## src/rtl/laplace_multi_streamer.sv

```systemverilog
// Streams NUM_CH packed-ASCII strings for one table line over a valid/ready handshake.
// Optional beacon mode (line repeats while start is held) is enabled by LAPLACE_STREAMER_LOOP_EN.
module laplace_multi_streamer #(
  parameter int                NUM_CH   = 2,
  parameter int                LINE_W   = 6,
  parameter int                ADDR_W   = 10,
  parameter int                LEN_W    = 10,
  parameter int                CHAR_W   = 8,
  parameter logic [CHAR_W-1:0] PAD_CHAR = 8'h00
) (
  input  logic                          clk,
  input  logic                          rst,
  input  logic                          start,
  input  logic [LINE_W-1:0]             line,
  output logic [LINE_W-1:0]             ptr_line,
  input  logic [NUM_CH*(ADDR_W+LEN_W)-1:0] ptr_data,
  output logic [ADDR_W-1:0]             mem_addr,
  input  logic [2*CHAR_W-1:0]           mem_dout,
  output logic [NUM_CH*CHAR_W-1:0]      out_char,
  output logic                          out_valid,
  input  logic                          out_ready,
  output logic                          busy,
  output logic [LEN_W-1:0]              chars_remaining,
  output logic [2:0]                    which_state
);

  localparam int ENT_W = ADDR_W + LEN_W;
  localparam int CNT_W = $clog2(NUM_CH + 1);

  typedef enum logic [2:0] {
    IDLE    = 3'd0,
    LOOKUP  = 3'd1,
    LOAD    = 3'd2,
    FETCH   = 3'd3,
    PRESENT = 3'd4,
    DONE    = 3'd5
  } state_t;

  state_t              state_reg, state_next;
  logic [LINE_W-1:0]   line_reg;
  logic [ADDR_W-1:0]   base_reg [NUM_CH];
  logic [LEN_W-1:0]    len_reg  [NUM_CH];
  logic [CHAR_W-1:0]   char_reg [NUM_CH];
  logic [ADDR_W-1:0]   base_in  [NUM_CH];
  logic [LEN_W-1:0]    len_in   [NUM_CH];
  logic [LEN_W-1:0]    max_len_reg, max_in;
  logic [LEN_W-1:0]    k_reg, k_inc;
  logic [CNT_W-1:0]    cnt_reg;
  logic                loop_exit;
`ifdef LAPLACE_STREAMER_LOOP_EN
  logic                looping_reg;
`endif

  genvar gi;
  generate
    for (gi = 0; gi < NUM_CH; gi++) begin : g_ch
      assign base_in[gi] = ptr_data[gi*ENT_W+LEN_W +: ADDR_W];
      assign len_in[gi]  = ptr_data[gi*ENT_W +: LEN_W];
      assign out_char[gi*CHAR_W +: CHAR_W] = char_reg[gi];
    end
  endgenerate

  always_comb begin
    max_in = '0;
    for (int c = 0; c < NUM_CH; c++)
      if (len_in[c] > max_in) max_in = len_in[c];
  end

  assign k_inc = k_reg + LEN_W'(1);

`ifdef LAPLACE_STREAMER_LOOP_EN
  // Once repeating, dropping start finishes the current beat instead of the whole line.
  assign loop_exit = looping_reg && !start;
`else
  assign loop_exit = 1'b0;
`endif

  always_comb begin
    state_next = state_reg;
    case (state_reg)
      IDLE:    if (start) state_next = LOOKUP;
      LOOKUP:  state_next = LOAD;
      LOAD:    state_next = (max_in == '0) ? DONE : FETCH;
      FETCH:   if (cnt_reg == CNT_W'(NUM_CH)) state_next = PRESENT;
      PRESENT: if (out_ready) state_next = (k_inc == max_len_reg || loop_exit) ? DONE : FETCH;
      DONE: begin
`ifdef LAPLACE_STREAMER_LOOP_EN
        if (start && max_len_reg != '0) state_next = FETCH;
        else if (!start)                state_next = IDLE;
`else
        if (!start) state_next = IDLE;
`endif
      end
      default: state_next = IDLE;
    endcase
  end

  // Address for channel cnt is issued while the previous channel's word arrives.
  always_comb begin
    mem_addr = '0;
    if (state_reg == FETCH)
      for (int c = 0; c < NUM_CH; c++)
        if (cnt_reg == CNT_W'(c)) mem_addr = base_reg[c] + ADDR_W'(k_reg >> 1);
  end

  always_ff @(posedge clk or posedge rst) begin
    if (rst) begin
      state_reg   <= IDLE;
      line_reg    <= '0;
      max_len_reg <= '0;
      k_reg       <= '0;
      cnt_reg     <= '0;
`ifdef LAPLACE_STREAMER_LOOP_EN
      looping_reg <= 1'b0;
`endif
      for (int c = 0; c < NUM_CH; c++) begin
        base_reg[c] <= '0;
        len_reg[c]  <= '0;
        char_reg[c] <= '0;
      end
    end else begin
      state_reg <= state_next;
      case (state_reg)
        IDLE: begin
          if (start) line_reg <= line;
`ifdef LAPLACE_STREAMER_LOOP_EN
          looping_reg <= 1'b0;
`endif
        end
        LOAD: begin
          for (int c = 0; c < NUM_CH; c++) begin
            base_reg[c] <= base_in[c];
            len_reg[c]  <= len_in[c];
          end
          max_len_reg <= max_in;
          k_reg       <= '0;
          cnt_reg     <= '0;
        end
        FETCH: begin
          cnt_reg <= cnt_reg + CNT_W'(1);
          for (int c = 0; c < NUM_CH; c++)
            if (cnt_reg == CNT_W'(c + 1))
              char_reg[c] <= (k_reg >= len_reg[c]) ? PAD_CHAR :
                             (k_reg[0] ? mem_dout[CHAR_W-1:0] : mem_dout[2*CHAR_W-1:CHAR_W]);
        end
        PRESENT: begin
          cnt_reg <= '0;
          if (out_ready) k_reg <= k_inc;
        end
        DONE: begin
`ifdef LAPLACE_STREAMER_LOOP_EN
          if (start && max_len_reg != '0) begin
            k_reg       <= '0;
            cnt_reg     <= '0;
            looping_reg <= 1'b1;
          end
`endif
        end
        default: ;
      endcase
    end
  end

  assign ptr_line        = line_reg;
  assign out_valid       = (state_reg == PRESENT);
  assign busy            = (state_reg != IDLE);
  assign which_state     = state_reg;
  assign chars_remaining = (state_reg == FETCH || state_reg == PRESENT) ? (max_len_reg - k_reg) : '0;

endmodule
```

## config.mk

```make
export PLATFORM = ihp-sg13g2
export DESIGN_NAME = laplace_multi_streamer
export DESIGN_NICKNAME = d
export VERILOG_FILES = /design/src/rtl/laplace_multi_streamer.sv
export SDC_FILE = /design/constraint.sdc
export NUM_CORES = 1
export LEC_CHECK = 0
export BUFFER_PORTS_ARGS = -buffer_cell sg13g2_buf_2
export CORE_ASPECT_RATIO = 2
export CORE_MARGIN = 24
export CORE_UTILIZATION = 49
export DETAILED_ROUTE_END_ITERATION = 16
export GPL_TIMING_DRIVEN = 0
export PLACE_DENSITY = 0.81
export SLEW_MARGIN = 40
export SYNTH_ARGS = -nofsm -noshare
export SYNTH_HDL_FRONTEND = slang
export SYNTH_SLANG_ARGS = --single-unit
```

## constraint.sdc

```tcl
create_clock -name clk -period 3.05 [get_ports clk]
set_input_delay 0.61 -clock clk [delete_from_list [all_inputs] [get_ports clk]]
set_output_delay 0.61 -clock clk [all_outputs]
set_load 0.05 [all_outputs]
```

## ihp-sg13g2_excerpts/config.mk

```make
# From ihp-sg13g2/config.mk (excerpt)
# The design's config.mk overrides what is set with ?=.
export DONT_USE_CELLS += \
sg13g2_lgcp_1 \
sg13g2_sighold \
sg13g2_slgcp_1 \
sg13g2_dfrbp_2
export IO_PLACER_V ?= Metal2
export IO_PLACER_H ?= Metal3
export CORE_MARGIN ?= 17.5
export PLACE_DENSITY ?= 0.65
export MIN_ROUTING_LAYER    ?= Metal2
export MAX_ROUTING_LAYER    ?= Metal5
```

## ihp-sg13g2_excerpts/tech.lef

```lef
# From ihp-sg13g2/lef/sg13g2_tech.lef (excerpt)
LAYER Metal1
  TYPE ROUTING ;
  DIRECTION HORIZONTAL ;
  PITCH 0.42 ;
  WIDTH 0.16 ;
END Metal1
LAYER Metal2
  TYPE ROUTING ;
  DIRECTION VERTICAL ;
  PITCH 0.48 ;
  WIDTH 0.20 ;
END Metal2
LAYER Metal3
  TYPE ROUTING ;
  DIRECTION HORIZONTAL ;
  PITCH 0.42 ;
  WIDTH 0.20 ;
END Metal3
LAYER Metal4
  TYPE ROUTING ;
  DIRECTION VERTICAL ;
  PITCH 0.48 ;
  WIDTH 0.20 ;
END Metal4
LAYER Metal5
  TYPE ROUTING ;
  DIRECTION HORIZONTAL ;
  PITCH 0.42 ;
  WIDTH 0.20 ;
END Metal5
# From ihp-sg13g2/lef/sg13g2_stdcell.lef (excerpt)
SITE CoreSite
  CLASS CORE ;
  SIZE 0.48 BY 3.78 ;
END CoreSite
```

## ihp-sg13g2_excerpts/setRC.tcl

```tcl
# From ihp-sg13g2/setRC.tcl (excerpt)
# kohm/um and pF/um, for estimates until the routed wires are extracted.
set_layer_rc -layer Metal2 -resistance 2.53519E-03 -capacitance 1.69121E-04
set_layer_rc -layer Metal3 -resistance 1.54329E-03 -capacitance 1.82832E-04
set_layer_rc -layer Metal4 -resistance 6.31424E-04 -capacitance 1.66454E-04
set_layer_rc -layer Metal5 -resistance 6.84051E-04 -capacitance 8.57431E-05
set_wire_rc -signal -resistance 2.07259E-03 -capacitance 1.73072E-04
set_wire_rc -clock -resistance 2.48603E-03 -capacitance 1.44812E-04
```

## ihp-sg13g2_excerpts/cells.lib

```liberty
/* An excerpt, not the whole library; the values are those that the flow read. It holds, for a
   selection of cell families, the type with the most total area after synthesis of run 1. It also
   covers part of the worst setup path after layout of run 1. Delay tables are given for some arcs
   of that path, cut to the rows and columns near its slews and loads. Where several tables fit an
   arc's edges, the slowest sets its delay; tables that set no delay on this path are left out.
   Further tables are examples, with their first few index points only. Everything else is left out.
   */
/* ihp-sg13g2/lib/sg13g2_stdcell_typ_1p20V_25C.lib */
library (sg13g2_stdcell_typ_1p20V_25C) {
  delay_model : table_lookup;
  capacitive_load_unit (1,pf);
  leakage_power_unit : "1pW";
  time_unit : "1ns";
  voltage_unit : "1V";
  input_threshold_pct_fall : 50;
  input_threshold_pct_rise : 50;
  nom_temperature : 25;
  nom_voltage : 1.2;
  output_threshold_pct_fall : 50;
  output_threshold_pct_rise : 50;
  slew_lower_threshold_pct_fall : 20;
  slew_lower_threshold_pct_rise : 20;
  slew_upper_threshold_pct_fall : 80;
  slew_upper_threshold_pct_rise : 80;
  operating_conditions (sg13g2_stdcell_typ_1p20V_25C) {
    process : 1;
    temperature : 25;
    voltage : 1.2;
  }
  power_lut_template (POWER_7x7ds1) {
    variable_1 : input_transition_time;
    variable_2 : total_output_net_capacitance;
  }
  lu_table_template (TIMING_DELAY_7x7ds1) {
    variable_1 : input_net_transition;
    variable_2 : total_output_net_capacitance;
  }
  power_lut_template (passive_POWER_7x1ds1) {
    variable_1 : input_transition_time;
  }
  cell (sg13g2_a21oi_2) {
    area : 14.5152;
    pin (Y) {
      direction : "output";
      function : "!((A1*A2)+B1)";
      timing () {
        related_pin : "A2";
        timing_sense : negative_unate;
        timing_type : combinational;
        cell_fall (TIMING_DELAY_7x7ds1) {
          index_1 ("0.174, 0.3294");
          index_2 ("0.001, 0.0468");
          values ( \
            "0.0866366, 0.20758", \
            "0.11129, 0.26087" \
          );
        }
      }
    }
    pin (A1) {
      direction : "input";
      capacitance : 0.00581304;
    }
    pin (A2) {
      direction : "input";
      capacitance : 0.00608028;
    }
    pin (B1) {
      direction : "input";
      capacitance : 0.00564011;
    }
  }
  cell (sg13g2_buf_2) {
    area : 9.072;
    pin (X) {
      direction : "output";
      function : "A";
      timing () {
        related_pin : "A";
        timing_sense : positive_unate;
        timing_type : combinational;
        cell_fall (TIMING_DELAY_7x7ds1) {
          index_1 ("0.0966, 0.174");
          index_2 ("0.001, 0.0468");
          values ( \
            "0.0973287, 0.160149", \
            "0.121182, 0.185907" \
          );
        }
      }
    }
    pin (A) {
      direction : "input";
      capacitance : 0.00261926;
    }
  }
  cell (sg13g2_dfrbpq_1) {
    area : 48.9888;
    cell_leakage_power : 510.516;
    pin (Q) {
      direction : "output";
      function : "IQ";
    }
    pin (CLK) {
      direction : "input";
      capacitance : 0.00276968;
      internal_power () {
        rise_power (passive_POWER_7x1ds1) {
          index_1 ("0.0186, 0.0966");
          values ( \
            "0.0110468, 0.0106605" \
          );
        }
      }
    }
    pin (D) {
      direction : "input";
      capacitance : 0.00141962;
    }
    pin (RESET_B) {
      direction : "input";
      capacitance : 0.00508666;
    }
    ff (IQ,IQN) {
      clear : "RESET_B'";
      clocked_on : "CLK";
      next_state : "D";
    }
  }
  cell (sg13g2_mux2_1) {
    area : 18.144;
    cell_leakage_power : 246.339;
    pin (X) {
      direction : "output";
      function : "(!S*A0)+(S*A1)";
      internal_power () {
        related_pin : "S";
        rise_power (POWER_7x7ds1) {
          index_1 ("0.0186, 0.0966, 0.174");
          index_2 ("0.001, 0.0234, 0.039");
          values ( \
            "0.00907677, 0.00945737, 0.00948487", \
            "0.00898543, 0.00934673, 0.00940513", \
            "0.00895423, 0.00924473, 0.00930633" \
          );
        }
      }
    }
    pin (A0) {
      direction : "input";
      capacitance : 0.00278055;
    }
    pin (A1) {
      direction : "input";
      capacitance : 0.00288461;
    }
    pin (S) {
      direction : "input";
      capacitance : 0.00505031;
    }
  }
  cell (sg13g2_nand2_1) {
    area : 7.2576;
    cell_leakage_power : 81.2456;
    pin (Y) {
      direction : "output";
      function : "!(A*B)";
    }
    pin (A) {
      direction : "input";
      capacitance : 0.00288593;
    }
    pin (B) {
      direction : "input";
      capacitance : 0.00297812;
    }
  }
  cell (sg13g2_nor4_2) {
    area : 21.7728;
    pin (Y) {
      direction : "output";
      function : "!(A+B+C+D)";
      timing () {
        related_pin : "B";
        timing_sense : negative_unate;
        timing_type : combinational;
        cell_fall (TIMING_DELAY_7x7ds1) {
          index_1 ("0.0966, 0.174, 0.3294");
          index_2 ("0.001, 0.0468");
          values ( \
            "0.0602531, 0.130685", \
            "0.0791979, 0.167678", \
            "0.105038, 0.224296" \
          );
        }
      }
    }
    pin (A) {
      direction : "input";
      capacitance : 0.00575888;
    }
    pin (B) {
      direction : "input";
      capacitance : 0.00571716;
    }
    pin (C) {
      direction : "input";
      capacitance : 0.00567206;
    }
    pin (D) {
      direction : "input";
      capacitance : 0.00553397;
    }
  }
  cell (sg13g2_o21ai_1) {
    area : 9.072;
    cell_leakage_power : 126.64;
    pin (Y) {
      direction : "output";
      function : "!((A1+A2)*B1)";
      timing () {
        related_pin : "B1";
        timing_sense : negative_unate;
        timing_type : combinational;
        when : "(!A1 * A2)";
        cell_rise (TIMING_DELAY_7x7ds1) {
          index_1 ("0.0186, 0.0966");
          index_2 ("0.001, 0.0234");
          values ( \
            "0.0262113, 0.103863", \
            "0.049992, 0.147256" \
          );
        }
      }
    }
    pin (A1) {
      direction : "input";
      capacitance : 0.00337155;
    }
    pin (A2) {
      direction : "input";
      capacitance : 0.0033406;
    }
    pin (B1) {
      direction : "input";
      capacitance : 0.00320963;
    }
  }
  cell (sg13g2_or4_1) {
    area : 14.5152;
    pin (X) {
      direction : "output";
      function : "(A+B+C+D)";
      timing () {
        related_pin : "C";
        timing_sense : positive_unate;
        timing_type : combinational;
        cell_fall (TIMING_DELAY_7x7ds1) {
          index_1 ("0.0186, 0.0966");
          index_2 ("0.001, 0.0234");
          values ( \
            "0.166238, 0.252877", \
            "0.191865, 0.279143" \
          );
        }
      }
    }
    pin (A) {
      direction : "input";
      capacitance : 0.00258785;
    }
    pin (B) {
      direction : "input";
      capacitance : 0.00249715;
    }
    pin (C) {
      direction : "input";
      capacitance : 0.00246439;
    }
    pin (D) {
      direction : "input";
      capacitance : 0.00238229;
    }
  }
}
```

After elaboration in Yosys (flattened, before gate mapping)

Cells that the tools add are included.

Add/subtract/negate cells: 5
$lt $le $gt $ge: 4
Equality and inequality tests: 12
Mux-type cells: 19
Reductions and logical operators: 13

Operators by type and width:

| cell                                                                              | number |
|---|---|
| 10-bit 2-to-1 mux                                                                 | 7 |
| 8-bit 2-to-1 mux                                                                  | 3 |
| 10-bit by 9-bit adder with 10-bit output                                          | 2 |
| 10-bit >= comparator                                                              | 2 |
| 10-bit one-hot mux with 2 select lines                                            | 1 |
| 3-bit 2-to-1 mux                                                                  | 6 |
| 3-bit one-hot mux with 6 select lines                                             | 1 |
| 10-bit by 1-bit adder with 10-bit output (second input constant)                  | 1 |
| 10-bit equality test                                                              | 1 |
| 10-bit by 1-bit greater-than comparator with 1-bit output (second input constant) | 1 |
| 10-bit greater-than comparator                                                    | 1 |
| 10-bit logical NOT                                                                | 1 |
| 10-bit subtractor                                                                 | 1 |
| 2-bit AND reduction                                                               | 4 |
| 3-bit by 2-bit equality test with 1-bit output (second input constant)            | 2 |
| 3-bit equality test (second input constant)                                       | 2 |
| 2-bit != test (second input constant)                                             | 3 |
| 2-bit one-hot mux with 2 select lines                                             | 1 |
| 4-bit AND reduction                                                               | 1 |
| 2-bit nonzero test                                                                | 2 |
| 3-bit by 1-bit equality test with 1-bit output (second input constant)            | 1 |
| 3-bit logical NOT                                                                 | 1 |
| 3-bit nonzero test                                                                | 1 |
| 2-bit by 1-bit adder with 2-bit output (second input constant)                    | 1 |
| other kinds (6)                                                                   | 6 |

Register bits after elaboration: 87
Bits of input ports: 66
Output and inout port bits: 47
Logic and storage cells: 64

Logic depth before layout (Yosys ltp)

Gate-level depths: netlist of run 1.

Depth in word-level cells: 7
Depth in mapped cells: 11
Gate-level depth less buffers: 8

Worst setup path before layout of run 1

Ideal clock, no wire load.

Kind: register -> output
Start point: reg state_reg[1], in the netlist which_state[1]
End point: out chars_remaining[0]
Arrival: 1.607 ns
Required time: 2.440 ns
Slack: 0.833 ns
Cell stages (with the launch flop): 7
Path buffers: 1
Cell sequence: dfrbpq_1 > inv_2 > nand2_1 > nor2_1 > nor2b_1 > buf_1 > a21oi_1

Word-level cells in the longest chain between the ends: 3
Elaborated cells between the ends (all ways): 4
Those cells by class: eq/ne: 2; mux: 1; reduce/logical: 1

RTL lines:

| item                     | RTL line | text |
|---|---|---|
| start: declaration       | 39       | `state_t state_reg, state_next;` |
| start signal: assignment | 122      | `state_reg <= state_next;` |
| 3-bit equality test      | -        |  |
| via out_valid            | 20       | `output logic out_valid,` |
| 1-bit logical OR         | 168      | `assign chars_remaining = (state_reg == FETCH \|\| state_reg == PRESENT) ? (max_len_reg - k_reg) : '0;` |
| 10-bit 2-to-1 mux        | 168      |  |
| end: declaration         | 23       | `output logic [LEN_W-1:0] chars_remaining,` |

The timed path passes the listed nets, and every way through them passes these cells.

Worst setup path in the final report of run 1

Start point: reg k_reg[3]
End point: out chars_remaining[8]

Word-level cells in the longest chain between the ends: 2

RTL lines:

| item                     | RTL line | text |
|---|---|---|
| start: declaration       | 47       | `logic [LEN_W-1:0] k_reg, k_inc;` |
| start signal: assignment | 148      | `if (out_ready) k_reg <= k_inc;` |
| 10-bit subtractor        | 168      |  |
| 10-bit 2-to-1 mux        | 168      |  |

No other way between the ends.

The excerpt's cells in the synthesized netlist of run 1

Cells by type:

| cell             | number | area of all instances (um^2) |
|---|---|---|
| dfrbpq_1         | 87     | 4262.0 |
| mux2_1           | 59     | 1070.5 |
| o21ai_1          | 78     | 707.6 |
| nand2_1          | 81     | 587.9 |
| buf_2            | 13     | 117.9 |
| nor4_2           | 4      | 87.1 |
| or4_1            | 4      | 58.1 |
| a21oi_2          | 1      | 14.5 |
| other types (29) | 470    | 4471.8 |
| all cells        | 797    | 11377.4 |

Worst setup path after layout of run 1, arc by arc

Extracted parasitics: loads include the wires, and delays are computed at the effective capacitance, not at the whole load.

Kind: register -> output
Clock arrival at the launching flip-flop: 0.2909 ns

Arcs:

| cell     | arc      | transitions  | wire delay to the input (ns) | input slew (ns) | fanout | load (pF) | arc delay (ns) | arrival at the output (ns) |
|---|---|---|---|---|---|---|---|---|
| dfrbpq_1 | CLK to Q | rise to fall | 0.0000                       | 0.0298          | 2      | 0.0079    | 0.1765         | 0.4674 |
| buf_4    | A to X   | fall to fall | 0.0001                       | 0.0332          | 3      | 0.0136    | 0.0781         | 0.5456 |
| buf_1    | A to X   | fall to fall | 0.0001                       | 0.0254          | 8      | 0.0350    | 0.1363         | 0.6820 |
| buf_2    | A to X   | fall to fall | 0.0005                       | 0.1137          | 3      | 0.0191    | 0.1274         | 0.8099 |
| buf_1    | A to X   | fall to fall | 0.0000                       | 0.0435          | 8      | 0.0512    | 0.1800         | 0.9900 |
| a221oi_1 | A1 to Y  | fall to rise | 0.0014                       | 0.1626          | 4      | 0.0216    | 0.3408         | 1.3322 |
| nor4_2   | B to Y   | rise to fall | 0.0002                       | 0.3245          | 2      | 0.0110    | 0.1301         | 1.4625 |
| nor4_2   | B to Y   | fall to rise | 0.0002                       | 0.0874          | 3      | 0.0200    | 0.2429         | 1.7056 |
| a21oi_2  | A2 to Y  | rise to fall | 0.0001                       | 0.2212          | 2      | 0.0075    | 0.1124         | 1.8181 |
| or4_1    | C to X   | fall to fall | 0.0001                       | 0.0686          | 1      | 0.0042    | 0.1953         | 2.0134 |
| o21ai_1  | B1 to Y  | fall to rise | 0.0000                       | 0.0451          | 1      | 0.0116    | 0.0740         | 2.0874 |
| buf_2    | A to X   | rise to rise | 0.0003                       | 0.1458          | 1      | 0.0530    | 0.1892         | 2.2769 |

Arrival: 2.2778 ns
Required time: 2.4400 ns
Slack: 0.1622 ns

==> results of run 1 <==
-- cell families after synthesis --
family / synth area share [%]
AOI/OAI and AO/OA: 14.57
muxes: 9.919
and+or+nand+nor: 25.44
buffers and inverters: 6.746
DFF: 37.46
xor gates and xnor gates: 5.869
-- per-stage QoR --
stage / std cells / util (%)
2_1_floorplan: 797 / -
3_3_place_gp: 909 / 54.46
3_5_place_dp: 963 / 56.18
4_1_cts: 989 / 59.69
5_1_grt: 989 / 59.69
6_report: 989 / 59.69
-- power by group --
group / internal [mW] / total [mW] / switching (mW)
clock network: 0.793 / 1.17 / 0.380
registers: 2.26 / 2.48 / 0.224
logic: 1.01 / 2.66 / 1.65
-- synth_stat cells --
cell / count
nor4_2: 4
nand3b_1: 6
nand2b_2: 1
or4_1: 4
or3_1: 2
nand2b_1: 25
a221oi_1: 15
buf_4: 2
nand2_1: 81
nor2b_1: 18
mux2_2: 1
a21oi_2: 1
inv_2: 2
nor2_2: 1
nand3_1: 34
o21ai_1: 78
dfrbpq_1: 87
a21oi_1: 48
or3_2: 1
nor4_1: 10
nor2_1: 77
a22oi_1: 19
nor3_2: 1
xnor2_1: 38
nor3_1: 29
and4_1: 2
nand4_1: 10
buf_2: 13
buf_8: 3
a21o_1: 6
mux2_1: 59
mux4_1: 1
and2_1: 15
or2_1: 11
inv_1: 41
xor2_1: 8
buf_1: 43
-- worst paths after layout --
kind,start,to,slack (ns),cells past startpoint
max reg2reg,which_state[2],base_reg[1],1.08,10
min reg2reg,out_char[13],out_char[13],0.28,2
min,out_char[13],out_char[13],0.28,2
min in group asynchronous,rst,max_len_reg[6],0.82,4
max in group asynchronous,rst,len_reg[7],1.58,6
max,k_reg[3],chars_remaining[8],0.16,11
-- final cells by class --
cell class	count	area, sq um
clock buffer	17	749.3
timing repair buffer	166	1408
sequential	87	4262
clock inverter	9	48.99
fill	1296	9175
buffer	61	529.8
inverter	43	237.7
multi-input combinational	606	6349
-- metal layers --
metal | routed length, um | up-vias
Metal5 | 35 | -
Metal4 | 3525 | 6
Metal3 | 11520 | 450
Metal1 | - | 3192
Metal2 | 14870 | 3078
-- critical path, cell delays in order (launching register included) --
cell and delay, ns:
dfrbpq_1 0.18, buf_4 0.08, buf_1 0.14, buf_2 0.13, buf_1 0.18, a221oi_1 0.34
nor4_2 0.13, nor4_2 0.24, a21oi_2 0.11, or4_1 0.20, o21ai_1 0.07, buf_2 0.19
==> flow_metrics.env, run 1 <==
export IMPL_max_slew_margin_pct=83.18
export IMPL_cp_start_kind="register"
export IMPL_powerDensity_nw_per_um2=464.7
export IMPL_post_route_period_util_pct=94.68
export IMPL_slew_viol_final=0
export IMPL_fin_hold_ws_ns=0.2831
export IMPL_top_level_ports=113
export IMPL_drt_iter0_drc=531
export IMPL_n_tap_cell=0
export IMPL_mostFrequentLayoutCells="125 x buf_2, 97 x buf_1, 87 x dfrbpq_1"
export IMPL_critPathCaptureType="output port"
export IMPL_viasPerCell=6.801
export IMPL_die_area_sq_um=41040
export IMPL_cts_tree="done"
export IMPL_clock_sinks=87
export IMPL_critPathMaxFanout=8
export IMPL_gp_congestion=0.5589
export IMPL_track_usage_pct=9.926
export IMPL_final_common_cell="buf_2"
export IMPL_postCtsSetupBuffers=0
export IMPL_first_global_vias=6262
export IMPL_rsz0062_at_grt="no"
export IMPL_cp_data_required_time_ns=2.44
export IMPL_dieHeight_um=263.5
export IMPL_hold_viol=0
export IMPL_fin_nets=1048
export IMPL_synth_seq_area_share_pct=37.46
export IMPL_cts_resized=0
export IMPL_clock_fmax_mhz=346.3
export IMPL_yosys_top_cells_area="dfrbpq_1 37%, mux2_1 9.4%, o21ai_1 6.2%, nand2_1 5.2%, nor2_1 4.9%"
export IMPL_port_buffer_count=112
export IMPL_mappedNetlistArea_sq_um=11380
export IMPL_antenna_found_initial=0
export IMPL_vias=6726
export IMPL_worst_slack_ns=0.1622
export IMPL_hp_class="register to register"
export IMPL_antenna_cells=0
export IMPL_synthesis_nets=863
export IMPL_start_util_pct=49.99
export IMPL_htreeDepth=4
export IMPL_layout_drive_gt1_share_pct=16.08
export IMPL_final_cell_area_sq_um=13580
export IMPL_maxCapViolations=0
export IMPL_root_buffer="buf_8"
export IMPL_yosys_warnings=1
export IMPL_overflow=0
export IMPL_outcome="finished with violations"
export IMPL_syn_area_per_cell_sq_um=14.28
export IMPL_post_place_ws_ns=0.4627
export IMPL_clk_pin_slew_ns=0.03
export IMPL_grt_max_degree=17
export IMPL_grtUsagemetal2_pct=27.12
export IMPL_drv_fanout=1
export IMPL_std_cell_rows=56
export IMPL_clk_latency_ns=0.30
export IMPL_synth_top_area_share_pct=37.46
export IMPL_setup_viol=0
export IMPL_core_sq_um=22760
export IMPL_period_minus_slack_ns=2.888
export IMPL_areaGrowthSynthToFinish_pct=19.39
export IMPL_grt_pass1_wl_um=44750
export IMPL_cts_buffers=17
export IMPL_busiest_layer="Metal2"
export IMPL_wl_um=29950
export IMPL_power_leakage_nw=642.7
export IMPL_yosysTopAreaCell="dfrbpq_1"
export IMPL_ir_drop_mv=8.767
export IMPL_cts_buffer_depth=2
export IMPL_ant_nets=0
export IMPL_dr_pass1_iters=4
export IMPL_tightest_slew_ns=0.4217
export IMPL_wl_per_cell_um=30.29
export IMPL_syn_inst=797
export IMPL_finClkSkew_ns=0.009226
export IMPL_setup_tns_ns=0
export IMPL_crit_arrival_ns=2.28
export IMPL_dp_hpwl_um=24390
export IMPL_route_detailed_drc=0
export IMPL_critPathKind="register to output port"
export IMPL_ys_ff_latch=87
export IMPL_chipWidth_um=155.8
export IMPL_gr_usage_metal4_pct=1.303
export IMPL_place_area_sq_um=12790
export IMPL_hold_buffers=0
export IMPL_p_total_mw=6.313
export IMPL_failed_checks="fanout limit"
export IMPL_grt_metal3_usage_pct=12.99
export IMPL_synth_cell_types=37
Note: power is estimated with default switching activity, not from simulation.
==> inputs of run 2 (changes only) <==
--- a/config.mk
+++ b/config.mk
@@ -11,7 +11,8 @@
 export CORE_UTILIZATION = 49
 export DETAILED_ROUTE_END_ITERATION = 16
 export GPL_TIMING_DRIVEN = 0
-export PLACE_DENSITY = 0.81
+export PLACE_DENSITY = 0.67
+export RECOVER_POWER = 100
 export SLEW_MARGIN = 40
 export SYNTH_ARGS = -nofsm -noshare
 export SYNTH_HDL_FRONTEND = slang
==> run 2 against run 1 <==
Effect of this change:
- the run still ends with fanout limit unresolved
- critical path depth up 1
- routed wire length up 1.3%
- count of clock-buffer cells in the layout unchanged
- sequential share of layout area up 0.23 points
- largest cell class unchanged
==> flow_metrics.env, run 2 (synthesized netlist as in run 1, its figures left out) <==
export IMPL_n_tap_cell=0
export IMPL_root_buffer="buf_8"
export IMPL_p_total_mw=6.257
export IMPL_maxCapViolations=0
export IMPL_dp_cells=964
export IMPL_cts_resized=0
export IMPL_drt_iter0_drc=649
export IMPL_max_slew_margin_pct=78.77
export IMPL_hp_start="out_char[9]"
export IMPL_holdPathStages=2
export IMPL_cp_start_kind="register"
export IMPL_start_util_pct=49.99
export IMPL_metal2Wirelength_um=15490
export IMPL_powerDensity_nw_per_um2=464.0
export IMPL_crit_chain="buf_4, buf_1, buf_2, buf_1, a221oi_1, buf_1, nor4_2, or3_2, a21oi_1, nor3_1, mux2_1, buf_2"
export IMPL_ant_nets=0
export IMPL_critPathKind="register to output port"
export IMPL_top_level_ports=113
export IMPL_power_leakage_nw=649.3
export IMPL_setup_viol=0
export IMPL_chipWidth_um=155.8
export IMPL_fin_nets=1051
export IMPL_dp_hpwl_um=25000
export IMPL_vias=6579
export IMPL_metal4WireLength_um=2847
export IMPL_fin_hold_ws_ns=0.2801
export IMPL_slew_viol_final=0
export IMPL_mostFrequentLayoutCells="146 x buf_1, 87 x dfrbpq_1, 81 x nand2_1"
export IMPL_hold_viol=0
export IMPL_crit_arrival_ns=2.24
export IMPL_cts_buffer_depth=2
export IMPL_port_buffer_count=112
export IMPL_htreeDepth=4
export IMPL_r2r_start="which_state[1]"
export IMPL_cp_startpoint="k_reg[3]"
export IMPL_first_global_vias=6347
export IMPL_core_sq_um=22760
export IMPL_antenna_found_initial=0
export IMPL_whs_endpoint="out_char[9]"
export IMPL_max_stage_delay_ns=0.22
export IMPL_wl_per_cell_um=30.59
export IMPL_areaGrowthSynthToFinish_pct=18.51
export IMPL_failed_checks="fanout limit"
export IMPL_hp_class="register to register"
export IMPL_critPathCaptureType="output port"
export IMPL_setup_tns_ns=0
export IMPL_cp_data_required_time_ns=2.44
export IMPL_r2r_end="out_char[6]"
export IMPL_die_area_sq_um=41040
export IMPL_finClkSkew_ns=0.006759
export IMPL_layout_drive_gt1_share_pct=10.99
export IMPL_tightest_slew_ns=0.5324
export IMPL_clock_sinks=87
export IMPL_wl_um=30350
export IMPL_route_detailed_drc=0
export IMPL_dieHeight_um=263.5
export IMPL_dr_wl_metal3_um=12010
export IMPL_outcome="finished with violations"
export IMPL_cts_tree="done"
export IMPL_antenna_cells=0
export IMPL_cts_buffers=17
export IMPL_track_usage_pct=10.12
export IMPL_clk_pin_slew_ns=0.03
export IMPL_clock_fmax_mhz=350.7
export IMPL_final_cells=992
export IMPL_final_common_cell="buf_1"
export IMPL_ir_drop_mv=12.02
export IMPL_std_cell_rows=56
export IMPL_worst_path_buf_inv=6
export IMPL_path_delay_family="buffers and inverters"
export IMPL_n_fill_cell=1293
export IMPL_post_route_period_util_pct=93.50
export IMPL_critPathSlowestCell="buf_1"
export IMPL_period_minus_slack_ns=2.852
export IMPL_gp_congestion=0.5852
export IMPL_critPathMaxFanout=8
export IMPL_clk_latency_ns=0.30
export IMPL_path_common_cell="buf_1"
export IMPL_dr_pass1_iters=4
export IMPL_overflow=0
export IMPL_grt_max_degree=17
export IMPL_viasPerCell=6.632
export IMPL_r2r_cells=12
export IMPL_drv_fanout=1
export IMPL_grt_pass1_wl_um=45460
export IMPL_rsz0062_at_grt="no"
export IMPL_reg2reg_slack_ns=0.70
[run 2: what timing repair did]
| action | CTS | global route |
|---|---|---|
| setup buffers | 0 | 2 |
| hold buffers | 0 | 0 |
| endpoints found under the setup margin | 0 | 1 |
[run 2: through the flow]
| stage | utilization, % | setup slack [ns] | instance area, sq um |
|---|---|---|---|
| 4_1_cts | 59.72 | 0.07745 | 13590 |
| 5_1_grt | 59.25 | 0.02007 | 13480 |
| 2_1_floorplan | - | 0.7274 | 11380 |
| 3_3_place_gp | 54.46 | -0.004855 | 12390 |
| 6_report | 59.25 | 0.1983 | 13480 |
| 3_5_place_dp | 56.21 | 0.4033 | 12790 |
[run 2: worst max path at each step]
stage,end,slack [ns],depth (start not counted)
finish,chars_remaining[9],0.20,12
global route,mem_addr[7],0.02,12
CTS,chars_remaining[8],0.08,11
detailed placement,chars_remaining[8],0.40,11
global placement,base_reg[6],-0.005,2
floorplan,base_reg[0],0.73,1
[run 2: cell type report]
class / instances / area [sq um] / share of cell area [%]
multi-input combinational: 606 / 6327 / 46.92
timing repair buffer: 169 / 1354 / 10.04
clock buffer: 17 / 749.3 / 5.557
clock inverter: 9 / 48.99 / 0.3633
sequential: 87 / 4262 / 31.61
buffer: 61 / 508.0 / 3.767
inverter: 43 / 235.9 / 1.749
[run 2: report_power, final]
group          switching [mW]  internal [mW]
sequential              0.215           2.26
clock                   0.390          0.794
combinational            1.64          0.955
[run 2: worst reg2reg max path, delay by kind of cell, from the launching register on]
kind            cells  stage delay (ns)
simple gates        6             1.08
flops               1             0.20
compound gates      1             0.21
buf+inv             5             0.74
[run 2: metal layers]
| metal | part of all wire [%] | global-route usage [%] |
|---|---|---|
| Metal2 | 51 | 27.15 |
| Metal5 | 0.0033 | 0 |
| Metal3 | 40 | 13.47 |
| Metal4 | 9.4 | 1.524 |
